File: config.mk
export PLATFORM = ihp-sg13g2
export DESIGN_NAME = directory_request_sequencer
export DESIGN_NICKNAME = d
export VERILOG_FILES = /design/src/rtl/directory_request_sequencer.sv
export SDC_FILE = /design/constraint.sdc
export NUM_CORES = 1
export LEC_CHECK = 0
export ABC_CLOCK_PERIOD_IN_PS = 3100
export BUFFER_PORTS_ARGS = -buffer_cell sg13g2_buf_4
export CAP_MARGIN = 0
export CORE_MARGIN = 24
export CORE_UTILIZATION = 63
export CTS_BUF_LIST = sg13g2_buf_8
export DETAILED_ROUTE_END_ITERATION = 10
export GPL_ROUTABILITY_DRIVEN = 0
export HOLD_SLACK_MARGIN = 0.02
export PLACE_DENSITY = 0.89
export SLEW_MARGIN = 20
export SYNTH_ARGS = -nofsm -noshare
export SYNTH_HDL_FRONTEND = slang
export SYNTH_SLANG_ARGS = --single-unit
File: constraint.sdc
create_clock -name clock -period 3.1 [get_ports clock]
set_clock_uncertainty 0.2 [all_clocks]
set_input_delay 0.155 -clock clock [delete_from_list [all_inputs] [get_ports clock]]
set_output_delay 0.155 -clock clock [all_outputs]
set_load 0.005 [all_outputs]
File: src/rtl/directory_request_sequencer.sv
// Per-node request queues feeding an MSI directory; grant->lookup->update->reply is 4 cycles after push, plus 1 + ack wait for remote actions.
// req_ready drops while a node queue is full (no same-cycle bypass); REMOTE_TIMEOUT_EN bounds the remote ack wait to 15 cycles.
module directory_request_sequencer #(
    parameter int NUM_BLOCKS = 4,
    parameter int ADDR_W     = 2,
    parameter int FIFO_DEPTH = 2
) (
    input  logic                  clock,
    input  logic                  reset_n,
    input  logic [1:0]            req_valid,
    output logic [1:0]            req_ready,
    input  logic [3:0]            req_type,
    input  logic [2*ADDR_W-1:0]   req_addr,
    output logic                  dir_requester,
    output logic                  dir_read_miss,
    output logic                  dir_write_miss,
    output logic                  dir_write_back,
    output logic [1:0]            dir_state,
    output logic [3:0]            dir_sharers,
    input  logic [1:0]            dir_new_state,
    input  logic [3:0]            dir_new_sharers,
    input  logic                  dir_fetch,
    input  logic                  dir_invalidate,
    input  logic                  dir_reply,
    output logic                  remote_fetch,
    output logic                  remote_inval,
    output logic                  remote_node,
    output logic [ADDR_W-1:0]     remote_addr,
    input  logic                  remote_ack,
    output logic                  reply_valid,
    output logic                  reply_node,
    output logic [ADDR_W-1:0]     reply_addr,
    output logic                  busy
`ifdef REMOTE_TIMEOUT_EN
    ,
    output logic                  remote_timeout
`endif
);

    localparam int PW = $clog2(FIFO_DEPTH);
    localparam int EW = 2 + ADDR_W;
    localparam int unsigned NB = NUM_BLOCKS;
    localparam logic [PW:0] FULL_CNT = (PW+1)'(FIFO_DEPTH);

    typedef enum logic [2:0] {IDLE, LOOKUP, REMOTE, UPDATE, REPLY} state_t;

    state_t              state;
    logic [EW-1:0]       fifo_mem [2][FIFO_DEPTH];
    logic [PW-1:0]       wr_ptr [2];
    logic [PW-1:0]       rd_ptr [2];
    logic [PW:0]         count  [2];
    logic [1:0]          push, pop, nonempty;
    logic                grant_vld, grant_node, rr_ptr;
    logic [EW-1:0]       head;

    logic                node_q;
    logic [1:0]          type_q;
    logic [ADDR_W-1:0]   addr_q;
    logic [1:0]          new_state_q;
    logic [3:0]          new_sh_q;
    logic                fetch_q, inval_q, reply_q;
    logic [1:0]          tbl_state [NUM_BLOCKS];
    logic [3:0]          tbl_sh    [NUM_BLOCKS];
    logic                in_range, need_remote;
    logic [1:0]          entry_state;
    logic [3:0]          entry_sh;
`ifdef REMOTE_TIMEOUT_EN
    logic [3:0]          to_cnt;
`endif

    always_comb begin
        for (int n = 0; n < 2; n++) begin
            req_ready[n] = (count[n] != FULL_CNT);
            nonempty[n]  = (count[n] != '0);
            push[n]      = req_valid[n] & req_ready[n] & (req_type[2*n +: 2] != 2'b11);
        end
    end

    // Round-robin pointer only matters when both queues hold work.
    assign grant_vld  = (state == IDLE) & (|nonempty);
    assign grant_node = (&nonempty) ? rr_ptr : nonempty[1];
    assign pop[0]     = grant_vld & ~grant_node;
    assign pop[1]     = grant_vld & grant_node;
    assign head       = fifo_mem[grant_node][rd_ptr[grant_node]];

    always_ff @(posedge clock) begin
        for (int n = 0; n < 2; n++) begin
            if (push[n])
                fifo_mem[n][wr_ptr[n]] <= {req_type[2*n +: 2], req_addr[ADDR_W*n +: ADDR_W]};
        end
    end

    always_ff @(posedge clock or negedge reset_n) begin
        if (!reset_n) begin
            for (int n = 0; n < 2; n++) begin
                wr_ptr[n] <= '0;
                rd_ptr[n] <= '0;
                count[n]  <= '0;
            end
        end else begin
            for (int n = 0; n < 2; n++) begin
                if (push[n]) wr_ptr[n] <= wr_ptr[n] + 1'b1;
                if (pop[n])  rd_ptr[n] <= rd_ptr[n] + 1'b1;
                if (push[n] && !pop[n])      count[n] <= count[n] + 1'b1;
                else if (!push[n] && pop[n]) count[n] <= count[n] - 1'b1;
            end
        end
    end

    // Blocks beyond the table read as UNCACHED and are never written.
    assign in_range    = (32'(addr_q) < NB);
    assign entry_state = in_range ? tbl_state[addr_q] : 2'b01;
    assign entry_sh    = in_range ? tbl_sh[addr_q]    : 4'b0000;
    assign need_remote = (dir_fetch | dir_invalidate) & (node_q ? entry_sh[0] : entry_sh[1]);

    always_ff @(posedge clock or negedge reset_n) begin
        if (!reset_n) begin
            state       <= IDLE;
            rr_ptr      <= 1'b0;
            node_q      <= 1'b0;
            type_q      <= 2'b00;
            addr_q      <= '0;
            new_state_q <= 2'b00;
            new_sh_q    <= 4'b0000;
            fetch_q     <= 1'b0;
            inval_q     <= 1'b0;
            reply_q     <= 1'b0;
            for (int b = 0; b < NUM_BLOCKS; b++) begin
                tbl_state[b] <= 2'b01;
                tbl_sh[b]    <= 4'b0000;
            end
`ifdef REMOTE_TIMEOUT_EN
            to_cnt         <= 4'd0;
            remote_timeout <= 1'b0;
`endif
        end else begin
            case (state)
                IDLE: if (grant_vld) begin
                    node_q <= grant_node;
                    type_q <= head[EW-1 -: 2];
                    addr_q <= head[ADDR_W-1:0];
                    if (&nonempty) rr_ptr <= ~rr_ptr;
                    state  <= LOOKUP;
                end
                LOOKUP: begin
                    new_state_q <= dir_new_state;
                    new_sh_q    <= dir_new_sharers;
                    fetch_q     <= dir_fetch;
                    inval_q     <= dir_invalidate;
                    reply_q     <= dir_reply;
`ifdef REMOTE_TIMEOUT_EN
                    to_cnt      <= 4'd0;
`endif
                    state       <= need_remote ? REMOTE : UPDATE;
                end
                REMOTE: begin
                    if (remote_ack) begin
                        state <= UPDATE;
`ifdef REMOTE_TIMEOUT_EN
                    end else if (to_cnt == 4'd14) begin
                        remote_timeout <= 1'b1;
                        state          <= UPDATE;
                    end else begin
                        to_cnt <= to_cnt + 4'd1;
`endif
                    end
                end
                UPDATE: begin
                    if (in_range && new_state_q != 2'b00) begin
                        tbl_state[addr_q] <= new_state_q;
                        tbl_sh[addr_q]    <= new_sh_q;
                    end
                    state <= reply_q ? REPLY : IDLE;
                end
                REPLY:   state <= IDLE;
                default: state <= IDLE;
            endcase
        end
    end

    always_comb begin
        dir_requester  = node_q;
        dir_read_miss  = (state == LOOKUP) && (type_q == 2'b00);
        dir_write_miss = (state == LOOKUP) && (type_q == 2'b01);
        dir_write_back = (state == LOOKUP) && (type_q == 2'b10);
        dir_state      = (state == LOOKUP) ? entry_state : 2'b01;
        dir_sharers    = (state == LOOKUP) ? entry_sh : 4'b0000;
        remote_fetch   = (state == REMOTE) & fetch_q;
        remote_inval   = (state == REMOTE) & inval_q;
        remote_node    = (state == REMOTE) & ~node_q;
        remote_addr    = (state == REMOTE) ? addr_q : '0;
        reply_valid    = (state == REPLY);
        reply_node     = (state == REPLY) & node_q;
        reply_addr     = (state == REPLY) ? addr_q : '0;
        busy           = (state != IDLE);
    end

endmodule
**Word-level counts from Yosys, hierarchy flattened**

Memory sizes are Yosys's and may differ from the RTL's.
Cells that the tools add are included.

- $add $sub $neg: 8
- Order comparisons: 8
- Eq/ne operators: 12
- Multiplexer cells: 41
- Bitwise gates (word level): 21
- Reductions and logical operators: 28

Operators by type and width:

| operator | number |
|---|---|
| $mux W4 | 9 |
| $mux W2 | 10 |
| $bwmux W16 | 1 |
| $mux W8 | 2 |
| $and A1 B1 Y1 | 12 |
| $ne A2 B2 Y1 const B | 6 |
| $pmux W3 S4 | 1 |
| $logic_and A1 B1 Y1 | 10 |
| $reduce_bool A2 Y1 | 5 |
| $mux W3 | 3 |
| $bmux W4 S2 | 1 |
| $bwmux W8 | 1 |
| $demux W4 S1 | 2 |
| $demux W4 S2 | 1 |
| $ge A2 B2 Y1 const B | 4 |
| $mux W1 | 8 |
| $not A1 Y2 | 4 |
| $reduce_and A2 Y1 | 4 |
| $eq A3 B2 Y1 const B | 2 |
| $add A1 B1 Y1 const B | 4 |
| $add A2 B1 Y2 const B | 2 |
| $bmux W2 S2 | 1 |
| $demux W2 S2 | 1 |
| $logic_not A1 Y1 | 4 |
| other kinds (16) | 20 |

- Bits in registers: 50
- Memory bits (writable): 16
- Word-level logic and storage cells: 143
- Memories: 1

Memory list:

| memory | depth | width | read ports | clocked after Yosys merged registers in | write ports | line | RTL |
|---|---|---|---|---|---|---|---|
| fifo_mem | 2 | 8 | 1 | 0 | 2 | 48 | `logic [EW-1:0] fifo_mem [2][FIFO_DEPTH];` |

**Logic depth before layout (Yosys ltp)**

Gate-level depths: netlist (run 1).

- Depth in word-level cells: 11
- Depth in mapped cells: 7
- Mapped depth without buffers: 5

**Worst setup path before layout (run 1)**

OpenSTA, ideal clock, no wires.

- Kind: register to register
- Start: register state[0]
- End: register tbl_state[7] in the netlist's numbering
- Setup time: 0.122 ns
- Arrival time: 0.953 ns
- Data required time: 2.778 ns
- Slack: 1.825 ns
- Stages on the path, launching flop included: 5
- Path through: dfrbpq_1 nor2b_2 nand3_1 nor3_2 mux2_1

- Word-level cells in the longest chain between the ends: 2

RTL lines:

| element | line | RTL |
|---|---|---|
| start: declaration | 47 | `state_t state;` |
| start signal: assignment | 154 | `state <= need_remote ? REMOTE : UPDATE;` |
| start signal: assignment | 173 | `state <= reply_q ? REPLY : IDLE;` |
| $eq A3 B2 Y1 | 137 | `case (state)` |
| $reduce_and A2 Y1 (no source line) | - |  |
| end signal: indexed assignment | 170 | `tbl_state[addr_q] <= new_state_q;` |
| end: declaration | 62 | `logic [1:0] tbl_state [NUM_BLOCKS];` |

Every way passes these cells.
A chain may end at the register's enable or synchronous reset.

**Worst setup path after layout (run 1)**

- Start: register addr_q[0]
- End: output port dir_state[0]

- Word-level cells in the longest chain between the ends: 5

RTL lines:

| element | line | RTL |
|---|---|---|
| start: declaration | 58 | `logic [ADDR_W-1:0] addr_q;` |
| start signal: assignment | 141 | `addr_q <= head[ADDR_W-1:0];` |
| $not A2 Y3 (implied by the code) | 112 | `assign entry_state = in_range ? tbl_state[addr_q] : 2'b01;` |
| $bmux W2 S2 | 112 |  |
| $mux W2 (implied by the code) (2 in series) | 112 |  |
| $mux W2 | 186 | `dir_state = (state == LOOKUP) ? entry_state : 2'b01;` |
| end: declaration | 18 | `output logic [1:0] dir_state,` |

Every way passes these cells. The select of a mux whose other input is x is not followed.

==> run metrics, run 1 <==
result of the run=finished, violations left; violated checks=max-fanout violations; multi-input logic area=2379 um^2; total routing usage reported by global routing=7.548%; flip-flop and latch area=3233 um^2; setup-violating endpoint count in the final report=0; worst min path class=flop to flop; number of vias after detailed routing=2,422; Syn Inst Count=273; global-route congestion overflow total=0; drt wl/cell=27.62 um; main combinational cell family by area after synthesis=multiplexers; Yosys warning total=1; setup_tns=0 ns; most common cell after layout, fill and taps aside=sg13g2_dfrbpq_1; maximum fanout along the worst path=8; CTS tree=done; count of standard-cell rows=24; core occupancy in the finished layout=84.65%; I/O pin cnt=44; net total in the final layout=396; final-report hold violation count=0; largest net degree at the start of global routing=17; CP Launch Type=flop; Vert. Die Dim=143.8 um; number of max-fanout violations in the final report=1; Max Clk Rate=0.5957 GHz; Tcrit/Tclk final=54.15%; Max transition margin=84.58%; Unique masters post-synth=32; number of antenna violations at the first check in global routing=0; ranking of synthesized cells by area=sg13g2_dfrbpq_1 56%, sg13g2_mux2_1 17%, sg13g2_mux4_1 3.3%; Tightest Pin Transition=0.3865 ns; count of buffers inserted at the top-level ports=43; commonest cells after routing, fill and taps aside=66 x sg13g2_dfrbpq_1, 54 x sg13g2_mux2_1, 43 x sg13g2_buf_4, 27 x sg13g2_inv_1, 20 x sg13g2_dlygate4sd3_1; cell-by-cell listing of the critical path=buf_1 -> nand2b_1 -> o21ai_1 -> or4_1 -> buf_4; setup repair after global routing missed its margin=false; number of clock sinks seen by CTS=66; fraction of post-synthesis cell area in the top cell type by area=55.90%; post-synth top area cell=sg13g2_dfrbpq_1; Floorplan Core Area=8666 um^2; LEAKAGE=151.4 nW; DRT antenna net count=0; number of diodes added for antenna fixing=0; insertion delay of the later-clocked pin in the worst-skew pair=0.23 ns; Residual DRC=0; minimum clock period=1.679 ns; DR pass1 iterations=4; aggregate routed wire length=10,660 um; chip width=143.8 um; tapcells inserted=0; Tot Pwr=0.003742 W; Max stage delay on crit path=0.33 ns; via count of the first global-routing pass=2,515; H-tree depth reported by CTS=4; power density over the cells=510.1 nW/um^2; maximum number of buffers from clock root to sink=2; setup slack after layout=1.421 ns; Setup Crit Path Kind=flop to output port; number of max-cap violations=0; data arrival time of the critical path=1.32 ns; mean post-synth cell area=21.19 um^2; die area=20,680 um^2; sequential fraction of the synthesis area=55.90%; cell at the slowest stage of the critical path=sg13g2_dfrbpq_1; first-pass GRT wire length=16,790 um; most instantiated flip-flop cell in the synthesis netlist=sg13g2_dfrbpq_1; required time at the worst-slack endpoint=2.74 ns; total clock buffers created by CTS=17; post-synthesis cell area=5784 um^2; fill cell count=267; via count normalized by instance count=6.275; worst slack after detailed placement=1.608 ns; multiplexer share of the synthesized area=20.23%; fraction of the mapped netlist area in compound gates=6.836%; XOR/XNOR share of the synthesized area=2.259%; share of final-layout standard cells stronger than drive strength 1=17.36%; synthesized-area fraction occupied by and/or/nand/nor cells=11.79%; max-slew violations=0; starting utilization of the core area=66.75%; number of synthesized register bits=66; worst supply voltage drop on vdd=0.002736 V; clock-pin slew of the registers on the worst-case setup and hold paths=0.03 ns; CTS Root Cell=sg13g2_buf_8; crit end category=output port; Post-DP HPWL=7790 um; Starting DRT DRC Count=157; area added between synthesis and finish=26.82%
## path summary, 6_finish.rpt
path	startpoint	to	slack, ns	cells after the start
max	addr_q[0]$_DFFE_PN0P_	dir_state[0]	1.42	5
min	new_state_q[0]$_DFFE_PN0P_	tbl_state[0]$_DFFE_PN1P_	0.09	1
max reg2reg	state[1]$_DFFE_PN0P_	tbl_sh[14]$_DFFE_PN0P_	1.53	4
min reg2reg	new_state_q[0]$_DFFE_PN0P_	tbl_state[0]$_DFFE_PN1P_	0.09	1
max in group asynchronous	reset_n	inval_q$_DFFE_PN0P_	1.65	5
min in group asynchronous	reset_n	tbl_sh[6]$_DFFE_PN0P_	0.31	2
## per-stage QoR
| stage | cell area (um^2) | cells | hold slack, ns |
|---|---|---|---|
| after detailed placement | 6532 | 335 | 0.08144 |
| after global placement | 6532 | 335 | 0.07325 |
| after floorplan | 5893 | 288 | 0.05057 |
| after CTS | 7336 | 386 | 0.08821 |
| after global routing | 7336 | 386 | 0.1178 |
| final | 7336 | 386 | 0.08812 |
## worst max-delay path: cells and delay by family (launching register included)
family                 cells  cell delay (ns)
and+or+nand+nor            2             0.29
AOI/OAI and AO/OA          1             0.13
buffers and inverters      2             0.34
DFF                        1             0.33
## per-layer routing
layer   wire (um)  vias up  global-route usage (%)  share of wire, %
Metal1          -     1218                       -                 -
Metal2       5756     1121                   19.99                54
Metal3       4511       83                   11.24                42
Metal4        393        0                       0               3.7
Metal5          0        -                       0                 0
## cell usage after synthesis, types with 2 or more instances
master / count
sg13g2_nor2_2: 4
sg13g2_or2_1: 7
sg13g2_o21ai_1: 18
sg13g2_dfrbpq_1: 66
sg13g2_nor2_1: 14
sg13g2_a22oi_1: 4
sg13g2_buf_2: 4
sg13g2_mux2_1: 54
sg13g2_a221oi_1: 5
sg13g2_nand2b_1: 4
sg13g2_buf_1: 6
sg13g2_xnor2_1: 8
sg13g2_inv_1: 13
sg13g2_nor2b_1: 3
sg13g2_a21o_1: 2
sg13g2_and3_1: 2
sg13g2_nand2_1: 9
sg13g2_and2_1: 13
sg13g2_mux4_1: 5
sg13g2_nor3_1: 7
sg13g2_a21oi_1: 10
sg13g2_nor4_1: 3
sg13g2_nand3_1: 3
## layout make-up
class                   instances  area share (%)
repair buffers                 78           14.44
tie cells                      16           1.583
clock buffers                  17           5.466
inverters                      13          0.9646
multi-input cells             182           32.43
flip-flops and latches         66           44.08
clock inverters                14           1.039
## state kept, by name (all words and copies together), names as in the netlist, 2 cells and up
register	count
new_sh_q	4
fifo_mem	16
wr_ptr	2
new_state_q	2
type_q	2
count	4
tbl_sh	16
addr_q	2
tbl_state	8
state	3
rd_ptr	2
## where the power goes
group	switching (W)	total, W	internal (W)
registers	0.000247	0.00199	0.00174
logic	0.000467	0.00110	0.000631
clock network	0.000244	0.000656	0.000412
## cells by family after synthesis
| logic type | after synthesis |
|---|---|
| other | 1 |
| buffers and inverters | 24 |
| xor gates and xnor gates | 9 |
| AOI/OAI and AO/OA | 39 |
| and+or+nand+nor | 75 |
| muxes | 59 |
| DFF | 66 |
## what timing repair did
item	4_1_cts	5_1_grt
hold endpoints to repair	32	0
setup buffers	0	0
endpoints found under the setup margin	0	0
hold buffers	20	0
gates resized for setup	0	0
No activity file was read; power rests on OpenSTA's default activity.
==> inputs of run 2 (changes only) <==
--- a/config.mk
+++ b/config.mk
@@ -5,16 +5,16 @@
 export SDC_FILE = /design/constraint.sdc
 export NUM_CORES = 1
 export LEC_CHECK = 0
-export ABC_CLOCK_PERIOD_IN_PS = 3100
+export ABC_CLOCK_PERIOD_IN_PS = 1400
 export BUFFER_PORTS_ARGS = -buffer_cell sg13g2_buf_4
 export CAP_MARGIN = 0
 export CORE_MARGIN = 24
-export CORE_UTILIZATION = 63
+export CORE_UTILIZATION = 53
 export CTS_BUF_LIST = sg13g2_buf_8
 export DETAILED_ROUTE_END_ITERATION = 10
 export GPL_ROUTABILITY_DRIVEN = 0
 export HOLD_SLACK_MARGIN = 0.02
-export PLACE_DENSITY = 0.89
+export PLACE_DENSITY = 0.79
 export SLEW_MARGIN = 20
 export SYNTH_ARGS = -nofsm -noshare
 export SYNTH_HDL_FRONTEND = slang
==> constraint.sdc (replaced) <==
create_clock -name clock -period 1.4 [get_ports clock]
set_clock_uncertainty 0.2 [all_clocks]
set_input_delay 0.07 -clock clock [delete_from_list [all_inputs] [get_ports clock]]
set_output_delay 0.07 -clock clock [all_outputs]
set_load 0.005 [all_outputs]
==> run 2 against run 1 <==
  * Sequential share of layout area down 2.7 points
  * Clock power grew 120%
  * Sequential power grew 120%
  * First-iteration DRC count up 24%
  * The flow still finishes with violations (max-fanout violations)
  * Highest routed layer unchanged
  * Cell count up 8.5%
==> run metrics, run 2 (synthesized netlist as in run 1, its figures left out) <==
LEAKAGE=224.6 nW; CTS Root Cell=sg13g2_buf_8; H-tree depth reported by CTS=4; total routing usage reported by global routing=6.612%; count of buffers inserted at the top-level ports=43; clock-pin slew of the registers on the worst-case setup and hold paths=0.03 ns; number of antenna violations at the first check in global routing=0; setup slack after layout=0.01005 ns; starting utilization of the core area=56.50%; global-route congestion overflow total=0; drt wl/cell=26.67 um; via count normalized by instance count=5.866; Max transition margin=90.22%; first-pass GRT wire length=17,230 um; Max Clk Rate=0.7195 GHz; CTS tree=done; Tightest Pin Transition=0.2453 ns; data arrival time of the critical path=1.12 ns; net total in the final layout=429; minimum clock period=1.390 ns; most common cell after layout, fill and taps aside=sg13g2_dfrbpq_1; maximum fanout along the worst path=4; share of final-layout standard cells stronger than drive strength 1=21.00%; Vert. Die Dim=152.5 um; worst supply voltage drop on vdd=0.01236 V; number of max-cap violations=0; CP Launch Type=flop; violated checks=max-fanout violations; flop-to-flop setup slack=0.06 ns; area added between synthesis and finish=35.16%; via count of the first global-routing pass=2,483; number of diodes added for antenna fixing=0; insertion delay of the later-clocked pin in the worst-skew pair=0.23 ns; result of the run=finished, violations left; final-report hold violation count=0; commonest cells after routing, fill and taps aside=64 x sg13g2_dfrbpq_1, 54 x sg13g2_mux2_1, 42 x sg13g2_buf_4, 32 x sg13g2_buf_1; setup_tns=0 ns; power density over the cells=1119 nW/um^2; Post-DP HPWL=8063 um; largest net degree at the start of global routing=17; Setup Crit Path Kind=flop to output port; total clock buffers created by CTS=17; Residual DRC=0; die area=23,250 um^2; number of clock sinks seen by CTS=66; DR pass1 iterations=4; Tcrit/Tclk final=99.28%; count of standard-cell rows=26; Starting DRT DRC Count=195; number of max-fanout violations in the final report=1; worst slack after detailed placement=0.01037 ns; setup repair after global routing missed its margin=true; DRT antenna net count=0; maximum number of buffers from clock root to sink=2; chip width=152.5 um; aggregate routed wire length=11,180 um; setup-violating endpoint count in the final report=0; worst min path class=flop to flop; tapcells inserted=0; number of vias after detailed routing=2,458; crit end category=output port; I/O pin cnt=44; max-slew violations=0; required time at the worst-slack endpoint=1.13 ns; Floorplan Core Area=10,240 um^2
## run 2: cell types whose count changed in the layout (fill, tap and decap cells not counted), moves of 2 or more
cell             previous run  this run
sg13g2_dfrbpq_1            66        64
sg13g2_buf_8               17        27
sg13g2_dfrbpq_2             0         2
sg13g2_buf_2                0         5
sg13g2_buf_1               15        32
## run 2: timing repair
action,CTS,global route
hold buffers,21,0
pin swaps,1,7
endpoints found under the setup margin,12,39
gates resized for setup,5,20
setup buffers,1,13
hold endpoints to repair,36,0
## run 2: layout make-up
class | count | area (um^2)
Clock buffer | 17 | 401.0
Clock inverter | 14 | 76.20
Fill cell | 392 | 2419
Inverter | 13 | 70.76
Multi-Input combinational cell | 182 | 2406
Sequential cell | 66 | 3237
Tie cell | 16 | 116.1
Timing Repair Buffer | 111 | 1511
## run 2: path summary, 6_finish.rpt
| kind | from | end | cells past startpoint |
|---|---|---|---|
| setup / recovery | state[0]$_DFFE_PN0P_ | dir_write_miss | 6 |
| hold / removal | wr_ptr[0]$_DFFE_PN0P_ | wr_ptr[0]$_DFFE_PN0P_ | 1 |
| setup reg to reg | count[3]$_DFFE_PN0P_ | count[1]$_DFFE_PN0P_ | 7 |
| hold reg to reg | wr_ptr[0]$_DFFE_PN0P_ | wr_ptr[0]$_DFFE_PN0P_ | 1 |
| max in group asynchronous | reset_n | new_sh_q[3]$_DFFE_PN0P_ | 4 |
| min in group asynchronous | reset_n | count[0]$_DFFE_PN0P_ | 2 |
## run 2: layer usage
metal | global-route usage, % | wire length (um) | vias up
Metal1 | - | - | 1295
Metal2 | 18.77 | 6739 | 1095
Metal3 | 8.773 | 4096 | 68
Metal4 | 0.09636 | 340 | 0
Metal5 | 0 | 0 | -
## run 2: per-stage QoR
stage	area [um^2]	util, %	instances	hold WS (ns)	total power [W]
after floorplan	5893	-	288	-0.03443	0.005997
after global placement	6666	65.12	353	0.04549	0.006770
after detailed placement	6666	65.12	353	0.05658	0.006873
after CTS	7526	73.52	406	0.09454	0.008428
after global routing	7818	76.37	419	0.1153	0.009222
final	7818	76.37	419	0.09342	0.008746
## run 2: power by group
group / switching (W) / internal [W]
registers: 0.000500 / 0.00386
clock network: 0.000552 / 0.000912
logic: 0.00120 / 0.00173
total: 0.00225 / 0.00650
## run 2: critical path, stage by stage (launching register included)
cell and delay, ns:
sg13g2_dfrbpq_2 0.19, sg13g2_nor2b_2 0.13, sg13g2_nor2b_2 0.17, sg13g2_buf_2 0.12
sg13g2_buf_8 0.08, sg13g2_and3_1 0.12, sg13g2_buf_8 0.08
==> inputs of run 3 (changes only) <==
--- a/config.mk
+++ b/config.mk
@@ -6,15 +6,14 @@
 export NUM_CORES = 1
 export LEC_CHECK = 0
 export ABC_CLOCK_PERIOD_IN_PS = 1400
-export BUFFER_PORTS_ARGS = -buffer_cell sg13g2_buf_4
+export BUFFER_PORTS_ARGS = -buffer_cell sg13g2_buf_2
 export CAP_MARGIN = 0
 export CORE_MARGIN = 24
-export CORE_UTILIZATION = 53
+export CORE_UTILIZATION = 30
 export CTS_BUF_LIST = sg13g2_buf_8
 export DETAILED_ROUTE_END_ITERATION = 10
 export GPL_ROUTABILITY_DRIVEN = 0
 export HOLD_SLACK_MARGIN = 0.02
-export PLACE_DENSITY = 0.79
 export SLEW_MARGIN = 20
 export SYNTH_ARGS = -nofsm -noshare
 export SYNTH_HDL_FRONTEND = slang
==> run 3 against run 2 <==
  * The run still ends with max-fanout violations unresolved
  * Design area is 6.2% lower
  * Clock-buffer cell count unchanged
  * First-iteration DRC count decreased by 39%
  * Die area increased by 50%
  * Maximum frequency grew 2.8%
  * Sequential power barely moved
  * Non-clock buffer count down 12
  * Sequential share of layout area increased by 2.7 points
  * Power down 5.0%
  * Combinational power is 15% lower
  * Cell count shrank 2.9%
  * Critical endpoint is now dir_state[0]
==> run metrics, run 3 (synthesized netlist as in run 1, its figures left out) <==
number of antenna violations at the first check in global routing=0; tapcells inserted=0; via count normalized by instance count=5.796; proportion of power drawn by flip-flops and latches=52.5%; Setup Crit Path Kind=flop to output port; Max transition margin=90.33%; sw power=0.002115 W; data arrival time of the critical path=1.08 ns; via count of the first global-routing pass=2,510; core occupancy in the finished layout=38.85%; count of buffers inserted at the top-level ports=43; setup slack after layout=0.04782 ns; worst slack after detailed placement=0.07550 ns; setup-violating endpoint count in the final report=0; die area=34,910 um^2; cell at the slowest stage of the critical path=sg13g2_nor2b_2; H-tree depth reported by CTS=4; number of clock sinks seen by CTS=66; area added between synthesis and finish=26.79%; total clock buffers created by CTS=17; cell-by-cell listing of the critical path=nor2b_2 -> nor2b_2 -> o21ai_1 -> or4_1 -> buf_2; I/O pin cnt=44; total buffers and inverters traversed by the critical path=1; worst min path class=flop to flop; power density over the cells=1133 nW/um^2; result of the run=finished, violations left; largest net degree at the start of global routing=17; Post-DP HPWL=8235 um; crit end category=output port; combinational share of power=30.0%; total routing usage reported by global routing=4.332%; setup repair after global routing missed its margin=true; clock share of power=17.5%; Metal3 wire length=4437 um; number of diodes added for antenna fixing=0; fill cell count=1,169; commonest cells after routing, fill and taps aside=65 x sg13g2_dfrbpq_1, 54 x sg13g2_mux2_1, 47 x sg13g2_buf_2, 27 x sg13g2_inv_1, 27 x sg13g2_buf_1; aggregate routed wire length=10,850 um; internal power contribution=0.006191 W; max-slew violations=0; CTS Root Cell=sg13g2_buf_8; count of standard-cell rows=36; required time at the worst-slack endpoint=1.13 ns; global-route congestion overflow total=0; number of max-fanout violations in the final report=1; maximum number of buffers from clock root to sink=2; CP Launch Type=flop; worst supply voltage drop on vdd=0.01090 V; CTS tree=done; chip width=186.9 um; Tcrit/Tclk final=96.58%; Residual DRC=0; Sw Ratio=25.46%; LEAKAGE=766.8 nW; wire length on Metal2=6117 um; first-pass GRT wire length=16,640 um; Starting DRT DRC Count=118; kind of cell adding the most delay to the critical path=simple AND/OR/NAND/NOR gates; maximum fanout along the worst path=5; final-report hold violation count=0; clock-pin slew of the registers on the worst-case setup and hold paths=0.03 ns; number of vias after detailed routing=2,359; drt wl/cell=26.66 um; DR pass1 iterations=4; starting utilization of the core area=30.64%; Floorplan Core Area=18,880 um^2; most prevalent standard cell on the critical path=sg13g2_nor2b_2; Max stage delay on crit path=0.21 ns; Metal4 wire length=294 um; share of final-layout standard cells stronger than drive strength 1=19.16%; number of max-cap violations=0; violated checks=max-fanout violations; insertion delay of the later-clocked pin in the worst-skew pair=0.22 ns; DRT antenna net count=0; net total in the final layout=417; top routing layer in use=Metal4; Max Clk Rate=0.7395 GHz; post-route worst hold slack=0.08530 ns; Tightest Pin Transition=0.2425 ns; minimum clock period=1.352 ns; Vert. Die Dim=186.9 um; most common cell after layout, fill and taps aside=sg13g2_dfrbpq_1
-- run 3: cell types whose count changed in the layout (fill, tap and decap cells not counted), sizes merged --
cell / change
buf: -12
-- run 3: per-layer routing --
metal	track usage, %	vias to the layer above
Metal5	0	-
Metal3	6.475	45
Metal4	0.1563	0
Metal1	-	1262
Metal2	11.26	1052
-- run 3: final timing paths --
check                                                start                  endpoint  slack [ns]  cells past startpoint
worst max-delay path                  state[0]$_DFFE_PN0P_              dir_state[0]        0.05                      5
worst min register to register  new_state_q[0]$_DFFE_PN0P_  tbl_state[0]$_DFFE_PN1P_        0.09                      1
worst max register to register        state[0]$_DFFE_PN0P_  tbl_state[1]$_DFFE_PN0P_        0.09                      5
min in group asynchronous                          reset_n    tbl_sh[13]$_DFFE_PN0P_        0.25                      2
max in group asynchronous                          reset_n     type_q[1]$_DFFE_PN0P_        0.37                      4
worst min-delay path            new_state_q[0]$_DFFE_PN0P_  tbl_state[0]$_DFFE_PN1P_        0.09                      1
-- run 3: area by class of cell --
| cell class | instances | area, um^2 | area share (%) |
|---|---|---|---|
| inverters | 13 | 70.76 | 0.9649 |
| clock inverters | 14 | 76.20 | 1.039 |
| flip-flops and latches | 66 | 3235 | 44.11 |
| repair buffers | 99 | 1041 | 14.20 |
| multi-input cells | 182 | 2393 | 32.63 |
| tie cells | 16 | 116.1 | 1.583 |
| clock buffers | 17 | 401.0 | 5.468 |
-- run 3: power by group through the flow --
stage                     logic, W  clock network (W)  registers [W]
after floorplan            0.00181                  0        0.00419
after global placement     0.00232                  0        0.00436
after detailed placement   0.00237                  0        0.00438
after CTS                  0.00244            0.00148        0.00437
after global routing       0.00274            0.00158        0.00446
final                      0.00249            0.00145        0.00436
-- run 3: through the flow --
stage                     instances  area (um^2)  TNS (ns)  total power [W]
after global routing            407         7334  -0.09812         0.008781
final                           407         7334         0         0.008307
after global placement          352         6439         0         0.006688
after detailed placement        352         6439         0         0.006749
after floorplan                 288         5893         0         0.005997
after CTS                       405         7276         0         0.008286
-- run 3: worst register-to-register path, stage delays in order (launching register included) --
cell,delay [ns]
sg13g2_dfrbpq_2,0.19
sg13g2_nor2b_2,0.13
sg13g2_nand3_1,0.09
sg13g2_buf_1,0.13
sg13g2_nor2_2,0.22
sg13g2_mux2_1,0.22
-- run 3: what timing repair did --
| item | in CTS | in global routing |
|---|---|---|
| pin swaps | 0 | 1 |
| gates resized for setup | 4 | 8 |
| hold endpoints to repair | 33 | 0 |
| hold buffers | 21 | 0 |
| setup buffers | 1 | 2 |
| setup endpoints to repair | 7 | 15 |
